$ cat src/rtl/noise_acq_sched_if.sv
// Host/front-end signal bundle for the noise-acquisition sequencer.
// Slave is the sequencer; master is the host plus the switch/ADC observer.
interface noise_acq_sched_if #(
  parameter int CW = 16
);
  logic          nload;
  logic [1:0]    naddr;
  logic [CW-1:0] ndatain;
  logic          noisestart;
  logic          nchoice;
  logic          intclr;
  logic          busy;
  logic          dumpon_ctr;
  logic          dumpoff_ctr;
  logic          rt_sw;
  logic          sw_acq1;
  logic          sw_acq2;
  logic          n_acq;
  logic          interrupt;

  modport slave (
    input  nload, naddr, ndatain, noisestart, nchoice, intclr,
    output busy, dumpon_ctr, dumpoff_ctr, rt_sw, sw_acq1, sw_acq2, n_acq, interrupt
  );

  modport master (
    output nload, naddr, ndatain, noisestart, nchoice, intclr,
    input  busy, dumpon_ctr, dumpoff_ctr, rt_sw, sw_acq1, sw_acq2, n_acq, interrupt
  );
endinterface

$ cat src/rtl/noise_acq_sched.sv
// Noise-shot sequencer: dump, break-before-make gaps, receiver settle, timed sample strobes,
// then a sticky completion interrupt. Outputs are registered decodes of the next state.
module noise_acq_sched #(
  parameter int CW      = 16,
  parameter int GAP_CYC = 2
) (
  input  logic            clk_sys,
  input  logic            noiserst,
  noise_acq_sched_if.slave bus
);

  typedef enum logic [2:0] {
    S_IDLE, S_GAP_A, S_DUMP, S_GAP_B, S_SETTLE, S_ACQ, S_DONE
  } state_e;

  localparam logic [CW-1:0] ONE = CW'(1);
  localparam logic [CW-1:0] GAP = CW'(GAP_CYC);

  state_e                 state_q, state_d;
  logic [3:0][CW-1:0]     tmr_q, tmr_d;     // 0=T_DUMP 1=T_SETTLE 2=T_SAMPLE 3=N_ACQ
  logic [CW-1:0]          cnt_q, cnt_d;     // 1-based cycle index within the current phase
  logic [CW-1:0]          samp_q, samp_d;   // 1..T_SAMPLE within one sample period
  logic [CW-1:0]          acq_q, acq_d;     // 1..N_ACQ sample period index
  logic                   ch_q, ch_d;
  logic                   irq_q, irq_d;
  logic                   start_acc;
  logic                   busy_q, dumpon_q, dumpoff_q, rt_q, acq1_q, acq2_q, nacq_q;
  logic [CW-1:0]          dump_len, settle_len, samp_len;

  // Zero-valued timing words behave as a single cycle.
  assign dump_len   = (tmr_q[0] == '0) ? ONE : tmr_q[0];
  assign settle_len = (tmr_q[1] == '0) ? ONE : tmr_q[1];
  assign samp_len   = (tmr_q[2] == '0) ? ONE : tmr_q[2];

  always_comb begin
    state_d   = state_q;
    tmr_d     = tmr_q;
    cnt_d     = cnt_q + ONE;
    samp_d    = samp_q;
    acq_d     = acq_q;
    ch_d      = ch_q;
    start_acc = 1'b0;
    case (state_q)
      S_IDLE: begin
        cnt_d = ONE;
        if (bus.nload) tmr_d[bus.naddr] = bus.ndatain;
        if (bus.noisestart) begin
          state_d   = S_GAP_A;
          ch_d      = bus.nchoice;
          start_acc = 1'b1;
        end
      end
      S_GAP_A: if (cnt_q == GAP) begin
        state_d = S_DUMP;
        cnt_d   = ONE;
      end
      S_DUMP: if (cnt_q == dump_len) begin
        state_d = S_GAP_B;
        cnt_d   = ONE;
      end
      S_GAP_B: if (cnt_q == GAP) begin
        state_d = S_SETTLE;
        cnt_d   = ONE;
      end
      S_SETTLE: if (cnt_q == settle_len) begin
        state_d = (tmr_q[3] == '0) ? S_DONE : S_ACQ;
        cnt_d   = ONE;
        samp_d  = ONE;
        acq_d   = ONE;
      end
      S_ACQ: begin
        if (samp_q == samp_len) begin
          if (acq_q == tmr_q[3]) begin
            state_d = S_DONE;
          end else begin
            samp_d = ONE;
            acq_d  = acq_q + ONE;
          end
        end else begin
          samp_d = samp_q + ONE;
        end
      end
      S_DONE: begin
        state_d = S_IDLE;
        cnt_d   = ONE;
      end
      default: state_d = S_IDLE;
    endcase

    // Completion set takes priority over any clear in the same cycle.
    if (state_d == S_DONE)              irq_d = 1'b1;
    else if (bus.intclr || start_acc)   irq_d = 1'b0;
    else                                irq_d = irq_q;
  end

  always_ff @(posedge clk_sys) begin
    if (!noiserst) begin
      state_q   <= S_IDLE;
      tmr_q     <= {CW'(16), CW'(10), CW'(50), CW'(100)};
      cnt_q     <= ONE;
      samp_q    <= ONE;
      acq_q     <= ONE;
      ch_q      <= 1'b0;
      irq_q     <= 1'b0;
      busy_q    <= 1'b0;
      dumpon_q  <= 1'b0;
      dumpoff_q <= 1'b1;
      rt_q      <= 1'b0;
      acq1_q    <= 1'b0;
      acq2_q    <= 1'b0;
      nacq_q    <= 1'b0;
    end else begin
      state_q   <= state_d;
      tmr_q     <= tmr_d;
      cnt_q     <= cnt_d;
      samp_q    <= samp_d;
      acq_q     <= acq_d;
      ch_q      <= ch_d;
      irq_q     <= irq_d;
      busy_q    <= (state_d != S_IDLE);
      dumpon_q  <= (state_d == S_DUMP);
      dumpoff_q <= (state_d == S_IDLE) || (state_d == S_SETTLE) ||
                   (state_d == S_ACQ)  || (state_d == S_DONE);
      rt_q      <= (state_d == S_SETTLE) || (state_d == S_ACQ);
      acq1_q    <= (state_d == S_ACQ) && !ch_d;
      acq2_q    <= (state_d == S_ACQ) &&  ch_d;
      nacq_q    <= (state_d == S_ACQ) && (samp_d == samp_len);
    end
  end

  assign bus.busy        = busy_q;
  assign bus.dumpon_ctr  = dumpon_q;
  assign bus.dumpoff_ctr = dumpoff_q;
  assign bus.rt_sw       = rt_q;
  assign bus.sw_acq1     = acq1_q;
  assign bus.sw_acq2     = acq2_q;
  assign bus.n_acq       = nacq_q;
  assign bus.interrupt   = irq_q;

endmodule
$ cat src/flat_wrapper.sv
// flat-port wrapper written by rule: the top's interface ports become plain ports
module noise_acq_sched_flat 
#(
  parameter int CW      = 16,
  parameter int GAP_CYC = 2
)
  (clk_sys, noiserst, bus_nload, bus_naddr, bus_ndatain, bus_noisestart, bus_nchoice, bus_intclr, bus_busy, bus_dumpon_ctr, bus_dumpoff_ctr, bus_rt_sw, bus_sw_acq1, bus_sw_acq2, bus_n_acq, bus_interrupt);
  noise_acq_sched_if #(.CW(CW)) bus_i ();
  input  logic clk_sys;
  input  logic noiserst;
  input wire logic [$bits(bus_i.nload)-1:0] bus_nload;
  input wire logic [$bits(bus_i.naddr)-1:0] bus_naddr;
  input wire logic [$bits(bus_i.ndatain)-1:0] bus_ndatain;
  input wire logic [$bits(bus_i.noisestart)-1:0] bus_noisestart;
  input wire logic [$bits(bus_i.nchoice)-1:0] bus_nchoice;
  input wire logic [$bits(bus_i.intclr)-1:0] bus_intclr;
  output wire logic [$bits(bus_i.busy)-1:0] bus_busy;
  output wire logic [$bits(bus_i.dumpon_ctr)-1:0] bus_dumpon_ctr;
  output wire logic [$bits(bus_i.dumpoff_ctr)-1:0] bus_dumpoff_ctr;
  output wire logic [$bits(bus_i.rt_sw)-1:0] bus_rt_sw;
  output wire logic [$bits(bus_i.sw_acq1)-1:0] bus_sw_acq1;
  output wire logic [$bits(bus_i.sw_acq2)-1:0] bus_sw_acq2;
  output wire logic [$bits(bus_i.n_acq)-1:0] bus_n_acq;
  output wire logic [$bits(bus_i.interrupt)-1:0] bus_interrupt;
  assign bus_i.nload = bus_nload;
  assign bus_i.naddr = bus_naddr;
  assign bus_i.ndatain = bus_ndatain;
  assign bus_i.noisestart = bus_noisestart;
  assign bus_i.nchoice = bus_nchoice;
  assign bus_i.intclr = bus_intclr;
  assign bus_busy = bus_i.busy;
  assign bus_dumpon_ctr = bus_i.dumpon_ctr;
  assign bus_dumpoff_ctr = bus_i.dumpoff_ctr;
  assign bus_rt_sw = bus_i.rt_sw;
  assign bus_sw_acq1 = bus_i.sw_acq1;
  assign bus_sw_acq2 = bus_i.sw_acq2;
  assign bus_n_acq = bus_i.n_acq;
  assign bus_interrupt = bus_i.interrupt;
  noise_acq_sched #(.CW(CW), .GAP_CYC(GAP_CYC)) u_core (.clk_sys(clk_sys), .noiserst(noiserst), .bus(bus_i));
endmodule
$ cat config.mk
export PLATFORM = ihp-sg13g2
export DESIGN_NAME = noise_acq_sched_flat
export DESIGN_NICKNAME = d
export VERILOG_FILES = /design/src/rtl/noise_acq_sched_if.sv /design/src/rtl/noise_acq_sched.sv /design/src/flat_wrapper.sv
export SDC_FILE = /design/constraint.sdc
export NUM_CORES = 1
export LEC_CHECK = 0
export BUFFER_PORTS_ARGS = -buffer_cell sg13g2_buf_2
export CORE_MARGIN = 20
export CORE_UTILIZATION = 50
export DETAILED_ROUTE_END_ITERATION = 6
export GPL_ROUTABILITY_DRIVEN = 0
export GPL_TIMING_DRIVEN = 1
export PLACE_DENSITY_LB_ADDON = 0.2
export SLEW_MARGIN = 25
export SYNTH_ARGS = -nofsm -noshare
export SYNTH_HDL_FRONTEND = slang
export SYNTH_SLANG_ARGS = --single-unit
$ cat constraint.sdc
create_clock -name clk_sys -period 2.6 [get_ports clk_sys]
set_input_delay 0.52 -clock clk_sys [delete_from_list [all_inputs] [get_ports clk_sys]]
set_output_delay 0.52 -clock clk_sys [all_outputs]
set_load 0.03 [all_outputs]
# Word level (Yosys, flattened, before mapping)
# Index checks and enable logic that the tools add are counted.
# word_totals
out_inout_bits	8
input_bits	24
reg_bits	124
# op_classes
muxes	33
reduce_logical	23
addsub	3
eq_ne	19
order_cmp	2
# ops
operator	n
16-bit 2-to-1 mux	13
16-bit equality test	5
64-bit bitwise mux	1
16-bit zero test	4
16-bit one-hot mux with 2 select lines	2
16-bit one-hot mux with 4 select lines	1
16-bit by 1-bit adder with 16-bit output (second input constant)	3
16-bit demux with 2-bit select	1
3-bit 2-to-1 mux	7
3-bit equality test (second input constant)	6
3-bit one-hot mux with 6 select lines	1
16-bit by 2-bit equality test with 1-bit output (second input constant)	1
3-bit by 2-bit equality test with 1-bit output (second input constant)	3
3-bit zero test	2
1-bit 2-to-1 mux	6
1-bit logical OR	5
1-bit logical AND	4
2-bit by 1-bit != test with 1-bit output (second input constant)	2
4-bit AND reduction	1
2-bit nonzero test	2
2-bit OR reduction	2
3-bit by 1-bit equality test with 1-bit output (second input constant)	1
2-bit by 3-bit less-than comparator with 1-bit output (second input constant)	1
3-bit nonzero test	1
5 further kinds	5

# Logic depth before layout (Yosys ltp)
# Gate-level depths: netlist of the first run.
# depth
depth_word	9
mapped_depth	13

# Worst setup path before layout of the first run
# No wires, ideal clock.
# synth_timing
path_kind	register -> register
start	register u_core.tmr_q[40] (netlist bit)
end	register u_core.nacq_q (netlist: u_core.bus.n_acq)
setup_slack_ps	743
t_arrival_ps	1737
n_path_buf	3
path_stages_with_launch	13
t_required_ps	2480
synth_period_minus_slack_ps	1857
setup_time_ps	120
cell_sequence	dfrbpq_1 -> buf_8 -> nor4_2 -> and4_1 -> a221oi_1 -> nor4_2 -> nor2_2 -> buf_8 -> buf_8 -> a221oi_1 -> nand4_1 -> nor4_1 -> and4_1
# synth_via
elab_chain_len	7
word_cells_on_any_way	10
cone_classes	eq/ne (3); mux (5); reduce/logical (2)
# synth_rtl
item	line	source
start: declaration	noise_acq_sched.sv:20	logic [3:0][CW-1:0] tmr_q, tmr_d;
start signal: assignment	noise_acq_sched.sv:99	tmr_q <= {CW'(16), CW'(10), CW'(50), CW'(100)};
start signal: assignment	noise_acq_sched.sv:114	tmr_q <= tmr_d;
16-bit zero test	noise_acq_sched.sv:33	assign samp_len = (tmr_q[2] == '0) ? ONE : tmr_q[2];
16-bit 2-to-1 mux *	noise_acq_sched.sv:33	
16-bit equality test	noise_acq_sched.sv:72	if (samp_q == samp_len) begin
16-bit 2-to-1 mux / 3-bit 2-to-1 mux (equally long branches)	noise_acq_sched.sv:72	
16-bit one-hot mux with 2 select lines / 3-bit one-hot mux with 6 select lines (equally long branches)	noise_acq_sched.sv:43	case (state_q)
16-bit equality test / 3-bit equality test (equally long branches)	noise_acq_sched.sv:127	nacq_q <= (state_d == S_ACQ) && (samp_d == samp_len);
1-bit logical AND *	noise_acq_sched.sv:127	
end signal: assignment	noise_acq_sched.sv:127	
end: declaration	noise_acq_sched.sv:27	logic busy_q, dumpon_q, dumpoff_q, rt_q, acq1_q, acq2_q, nacq_q;
# Every way passes the cells marked *; elsewhere a longest branch is shown, timed or not.
# A chain may end at the register's enable or synchronous reset.

# Final worst setup path of the first run
# layout_timing
start	register u_core.tmr_q[41] (netlist bit)
end	register u_core.nacq_q (netlist: u_core.bus.n_acq)
# Same word-level chain as after synthesis.

==> results of run 1 <==
-- routing by layer --
layer,vias up,part of all wire
Metal2,2900,0.46
Metal5,-,0.0019
Metal3,218,0.49
Metal4,11,0.048
Metal1,3323,-
-- synth_stat cells --
cell,count
nor4_2,4
nand4_1,29
a22oi_1,12
nor2_1,84
nor2_2,2
inv_1,28
nor3_1,18
xnor2_1,40
and3_1,8
o21ai_1,37
nand2_1,60
a221oi_1,10
buf_2,20
nand3b_1,3
or3_1,2
nor2b_2,1
a21oi_1,41
buf_1,32
nand2b_1,30
nand3_1,26
nor2b_1,17
dfrbpq_1,124
buf_8,12
a21o_1,7
mux2_2,1
and2_1,63
nand2_2,1
buf_4,15
or3_2,1
xor2_1,59
or2_1,2
nor4_1,32
nor3_2,2
tiehi,1
or4_1,4
and4_1,9
a21oi_2,1
mux2_1,44
-- through the flow --
| step | util | setup WS [ns] | std cells | area (um^2) |
|---|---|---|---|---|
| final | 0.597 | 0.119 | 1060 | 16300 |
| after global routing | 0.597 | 0.0472 | 1060 | 16300 |
| after CTS | 0.596 | 0.167 | 1056 | 16300 |
| after detailed placement | 0.540 | 0.196 | 1003 | 14700 |
| after global placement | 0.540 | 0.155 | 1003 | 14700 |
| after floorplan | - | 0.743 | 1005 | 15000 |
-- power by group through the flow --
stage / registers [mW] / clock network, mW / logic, mW
after floorplan: 2.64 / 0 / 0.152
after global placement: 2.65 / 0 / 0.197
after detailed placement: 2.65 / 0 / 0.198
after CTS: 2.63 / 2.59 / 0.199
after global routing: 2.64 / 2.69 / 0.224
final: 2.63 / 2.57 / 0.202
-- worst max-delay path: cells and delay by family, from the launching register on --
family	cells	cell delay, ns
flip-flops	1	0.26
buffers and inverters	1	0.19
AO/OA/AOI/OAI	2	0.40
AND/OR/NAND/NOR	7	1.51
-- what timing repair did --
action                                  CTS  global route
endpoints found under the setup margin    0             1
hold buffers                              0             0
setup buffers                             0             4
-- state kept, by name, indices dropped and copies added, names as in the netlist --
signal	count
u_core.state_q	3
u_core.cnt_q	16
u_core.bus.sw_acq2	1
u_core.bus.dumpon_ctr	1
u_core.bus.n_acq	1
u_core.bus.interrupt	1
u_core.bus.dumpoff_ctr	1
u_core.samp_q	16
u_core.bus.busy	1
u_core.tmr_q	64
u_core.bus.rt_sw	1
u_core.ch_q	1
u_core.bus.sw_acq1	1
u_core.acq_q	16
-- worst min path at each step --
stage,startpoint,end,cells past startpoint,slack [ns]
after CTS,u_core.tmr_q[0],u_core.tmr_q[0],2,0.31
after detailed placement,u_core.tmr_q[0],u_core.tmr_q[0],2,0.30
after floorplan,u_core.acq_q[14],u_core.acq_q[14],2,0.28
after global routing,u_core.tmr_q[0],u_core.tmr_q[0],2,0.32
after global placement,u_core.tmr_q[0],u_core.tmr_q[0],2,0.30
final,u_core.tmr_q[0],u_core.tmr_q[0],2,0.31
-- cells by family after synthesis --
kind of cell           after synthesis  synth area share
AO/OA/AOI/OAI                      108            0.0768
buffers and inverters              107            0.0754
other                                1          0.000513
multiplexers                        45            0.0578
AND/OR/NAND/NOR                    398             0.259
flip-flops                         124             0.429
XOR/XNOR                            99             0.102
-- cell type report --
type / count / area, um^2 / share of cell area
clock buffers: 49 / 1500 / 0.0923
repair buffers: 81 / 650 / 0.0398
inverters: 28 / 152 / 0.00935
flip-flops and latches: 124 / 6070 / 0.373
multi-input cells: 650 / 7000 / 0.429
clock inverters: 4 / 21.8 / 0.00134
tie cells: 124 / 900 / 0.0552
==> qor.yml, run 1 <==
grt:
  antenna_found_initial: 0
  grtUsageTotal: 0.0894
  grt_start_max_net_pins: 17
  grt_busiest_layer: "Metal2"
  grt_pass1_vias: 6523
  grt.overflow.total: 0
  use_metal4: 0.00548
  grt_pass1_wl_um: 43300
  use_metal2: 0.199
  grt_util_metal3: 0.158
pwr:
  intPower_mw: 4.52
  power.density_nw_per_um2: 332
  comb_power_share: 0.037
  p_seq_frac: 0.487
  power.switching_mw: 0.890
  clkPwrFrac: 0.475
  p_total_mw: 5.41
  switching_share: 0.165
  peakVddDrop_v: 0.0146
  power_leakage_nw: 776
finish:
  fin_nets: 1082
  syn2layout_area_growth_pct: 15.2
  final_cell_mix: "dfrbpq_1, tiehi, nor2_1, and2_1, nand2_1"
  n_fill_cell: 1449
  final_layout_size_suffix_gt1_frac: 0.0906
  diodes: 0
routing:
  vias: 6452
  antenna_left: 0
  wl_metal2_um: 13100
  drt-total-wl_um: 28500
  metal4_length_um: 1360
  drt_iter0_drc: 369
  dr.pass1.iters: 4
  route.detailed.wl_per_inst_um: 26.9
  routed-wl-metal3_um: 14000
  viasPerCell: 6.09
  drcViolationCount: 0
clocking:
  clkTransAtPathRegs_ns: 0.03
  insertion_delay_ns: 0.37
  htreeDepth: 5
  clock_sinks: 124
  cts_tree: "done"
  numCtsBuffers: 49
  clock-root-buffer: "buf_8"
  post_cts_resized: 0
  clock_path_buffers: 3
placed_design:
  io_buffer_count: 31
  hpwlAfterDp_um: 21800
logic_synthesis:
  synthTopCellsByArea: "dfrbpq_1, xor2_1, mux2_1"
  synth_area_um2: 14100
  ys_seq_area_frac: 0.429
  yosys.area.top_type: "dfrbpq_1"
  yosys_warnings: 1
  yosys.area.top_type_share: 0.429
  netlist_instances: 882
  synth_cell_type_count: 38
  ys_seq_elements: 124
  postSynthAreaPerCell_um2: 16.0
critical_path:
  worstPathRequired_ns: 2.85
  ff2ff_setup_slack_ns: 0.12
  critPathCapture: "u_core.bus.n_acq"
  end_kind: "flop"
  worstReg2RegStart: "u_core.tmr_q[41]"
  cpMaxStageDelayCell: "nor4_2"
  cp_data_arrival_time_ns: 2.73
  cp-start-kind: "flop"
  max_stage_delay_ns: 0.30
  reg2reg_depth: 10
  critPathMaxFanout: 8
  startpoint: "u_core.tmr_q[41]"
  critPathKind: "reg2reg"
  worstReg2RegEnd: "u_core.bus.n_acq"
  path_cells: "nor4_2 -> and4_1 -> a221oi_1 -> nor4_2 -> nor2_2 -> buf_1 -> a221oi_1 -> nand4_1 -> nor4_1 -> and4_1"
timing:
  rsz0062_at_grt: "no"
  slew_violations: 0
  fin_crit_ns: 2.48
  hold_violations: 0
  drv_fanout: 1
  fin_tns_setup_ns: 0
  whs_ns: 0.306
  clock_skew_ns: 0.00857
  tightestPinTransition_ns: 0.500
  setup_viol: 0
  finalCritPeriodShare: 0.954
  relSlewSlack: 0.801
  fmax_mhz: 403
run:
  drv_cap: 0
floorplanning:
  dieHeight_um: 208
  rows: 43
  ios: 32
  die-area_um2: 43400
  n_tap_cell: 0
  initial_core_util: 0.518
  coreArea_um2: 27300
  dieWidth_um: 208
status:
  failed_checks: "fanout limit"
  status: "finished, violations left"
worst_hold_path:
  hp-class: "reg2reg"
No activity file was read; power rests on OpenSTA's default activity.
==> run 2, diff against run 1 <==
Settings changed: CORE_UTILIZATION 50 to 40.
==> qor.yml, run 2 (same netlist as run 1, synthesis figures left out) <==
floorplanning:
  initial_core_util: 0.407  # -0.111
  coreArea_um2: 34800  # +27%
  rows: 49  # +14%
  n_tap_cell: 0  # unchanged
  ios: 32  # unchanged
  dieWidth_um: 228  # +9.5%
  die-area_um2: 52000  # +20%
  dieHeight_um: 228  # +9.5%
finish:
  largest_register: "u_core.tmr_q"
  final_cell_mix: "dfrbpq_1, tiehi, nor2_1, and2_1, nand2_1"
  diodes: 0  # unchanged
  syn2layout_area_growth_pct: 15.4
  final_util: 0.470  # -0.127
  largest_register_ffs: 64  # unchanged
  final_layout_size_suffix_gt1_frac: 0.0903  # -0.000256
  fin_area_um2: 16300  # +0.13%
  fin_nets: 1085  # +0.28%
clocking:
  post-cts-setup-buffers: 0  # unchanged
  cts-hold-fix-buffers: 0  # unchanged
  clock_path_buffers: 3  # unchanged
  numCtsBuffers: 49  # unchanged
  clock-root-buffer: "buf_8"
  clock_sinks: 124  # unchanged
  insertion_delay_ns: 0.38  # about the same
  cts_tree: "done"
  htreeDepth: 5  # unchanged
  post_cts_resized: 0  # unchanged
  clkTransAtPathRegs_ns: 0.03  # about the same
pwr:
  power_leakage_nw: 1230  # +58%
  power.density_nw_per_um2: 332  # +0.20%
  peakVddDrop_v: 0.0104  # -29%
routing:
  route.detailed.wl_per_inst_um: 28.3  # +5.3%
  vias: 6455  # +0.046%
  antenna_left: 0  # unchanged
  wl_metal2_um: 14400  # +10%
  drt_iter0_drc: 280  # -24%
  routed-wl-metal3_um: 14600  # +4.5%
  viasPerCell: 6.07  # -0.24%
  metal4_length_um: 1070  # -22%
  drt-total-wl_um: 30100  # +5.6%
  dr.pass1.iters: 4  # unchanged
  drcViolationCount: 0  # unchanged
timing:
  whs_ns: 0.304  # -0.00183 ns
  fin_tns_setup_ns: 0  # unchanged
  hold_violations: 0  # unchanged
  fin_crit_ns: 2.39  # -0.0893 ns
  rsz0062_at_grt: "no"
  tightestPinTransition_ns: 0.526  # +0.0260 ns
  slew_violations: 0  # unchanged
  drv_fanout: 1  # unchanged
  relSlewSlack: 0.790  # -0.0104
  worst_slack_ns: 0.209  # +0.0893 ns
  clock_skew_ns: 0.0128  # +0.00424 ns
  finalCritPeriodShare: 0.920  # -0.0344
  setup_viol: 0  # unchanged
  fmax_mhz: 418  # +3.7%
placed_design:
  placed_cell_area_um2: 14800  # +0.36%
  hpwlAfterDp_um: 23000  # +5.2%
  io_buffer_count: 31  # unchanged
  place_worst_setup_slack_ns: 0.246  # +0.0497 ns
status:
  status: "finished, violations left"
  failed_checks: "fanout limit"
grt:
  grt_pass1_wl_um: 45800  # +5.7%
  grt.overflow.total: 0  # unchanged
  antenna_found_initial: 0  # unchanged
  grt_pass1_vias: 6569  # +0.71%
  grtUsageTotal: 0.0783  # -0.0111
  grt_start_max_net_pins: 17  # unchanged
critical_path:
  cp-start-kind: "flop"
  path_cells: "nor4_1 -> nand4_1 -> a221oi_1 -> nor4_2 -> nor2_2 -> buf_1 -> o21ai_1 -> nand4_1 -> nand4_1 -> nor4_1 -> and4_1"
  ff2ff_setup_slack_ns: 0.21  # +0.09 ns
  critPathMaxFanout: 8  # unchanged
  worstReg2RegStart: "u_core.tmr_q[39]"
  max_stage_delay_ns: 0.28  # -0.02 ns
  cpMaxStageDelayCell: "a221oi_1"
  reg2reg_depth: 11  # +1
  critPathKind: "reg2reg"
  crit_top_cell: "nand4_1"
  worstReg2RegEnd: "u_core.bus.n_acq"
  end_kind: "flop"
  worstPathRequired_ns: 2.86  # about the same
  cp_data_arrival_time_ns: 2.65  # -0.08 ns
worst_hold_path:
  min-delay-start: "u_core.acq_q[14]"
  hp-class: "reg2reg"
  worstHoldPathCells: 2  # unchanged
  holdPathEnd: "u_core.acq_q[14]"
run:
  drv_cap: 0  # unchanged
run 2: changes by cell type in the layout (fill, tap and decap cells not counted):
cell	before	now
buf_1	47	50
run 2: layout make-up:
class,count,area (um^2)
Clock inverter,4,21.8
Sequential cell,124,6070
Multi-Input combinational cell,650,7000
Clock buffer,49,1500
Tie cell,124,900
Timing Repair Buffer,84,671
Fill cell,2116,18400
Inverter,28,152
run 2: report_power, final:
group	switching [mW]	internal [mW]	total, mW
Sequential	0.0284	2.61	2.63
Combinational	0.120	0.0855	0.206
Clock	0.758	1.83	2.58
run 2: worst max-delay path by stage:
stage | startpoint | endpoint | slack [ns] | cells past startpoint
6_report | u_core.tmr_q[39] | u_core.bus.n_acq | 0.21 | 11
5_1_grt | u_core.tmr_q[33] | u_core.bus.n_acq | 0.03 | 11
4_1_cts | u_core.tmr_q[41] | u_core.bus.n_acq | 0.24 | 11
3_5_place_dp | u_core.tmr_q[41] | u_core.bus.n_acq | 0.25 | 11
3_3_place_gp | u_core.tmr_q[33] | u_core.bus.n_acq | 0.24 | 11
2_1_floorplan | u_core.tmr_q[40] | u_core.bus.n_acq | 0.74 | 12
run 2: worst max-delay path: cells and delay by family, from the launching register on:
kind | cells | cell delay, ns
AO/OA/AOI/OAI | 2 | 0.42
flip-flops | 1 | 0.25
AND/OR/NAND/NOR | 8 | 1.39
buffers and inverters | 1 | 0.21
run 2: stage by stage:
step / instances / total power [mW]
global route: 1063 / 5.57
detailed placement: 1010 / 2.86
global placement: 1010 / 2.86
CTS: 1063 / 5.44
finish: 1063 / 5.42
floorplan: 1005 / 2.79
run 2: metal layers:
layer	track usage	up-vias	part of all wire
Metal2	0.177	2933	0.48
Metal1	-	3331	-
Metal4	0.000595	2	0.035
Metal5	0	-	0.00013
Metal3	0.139	189	0.49
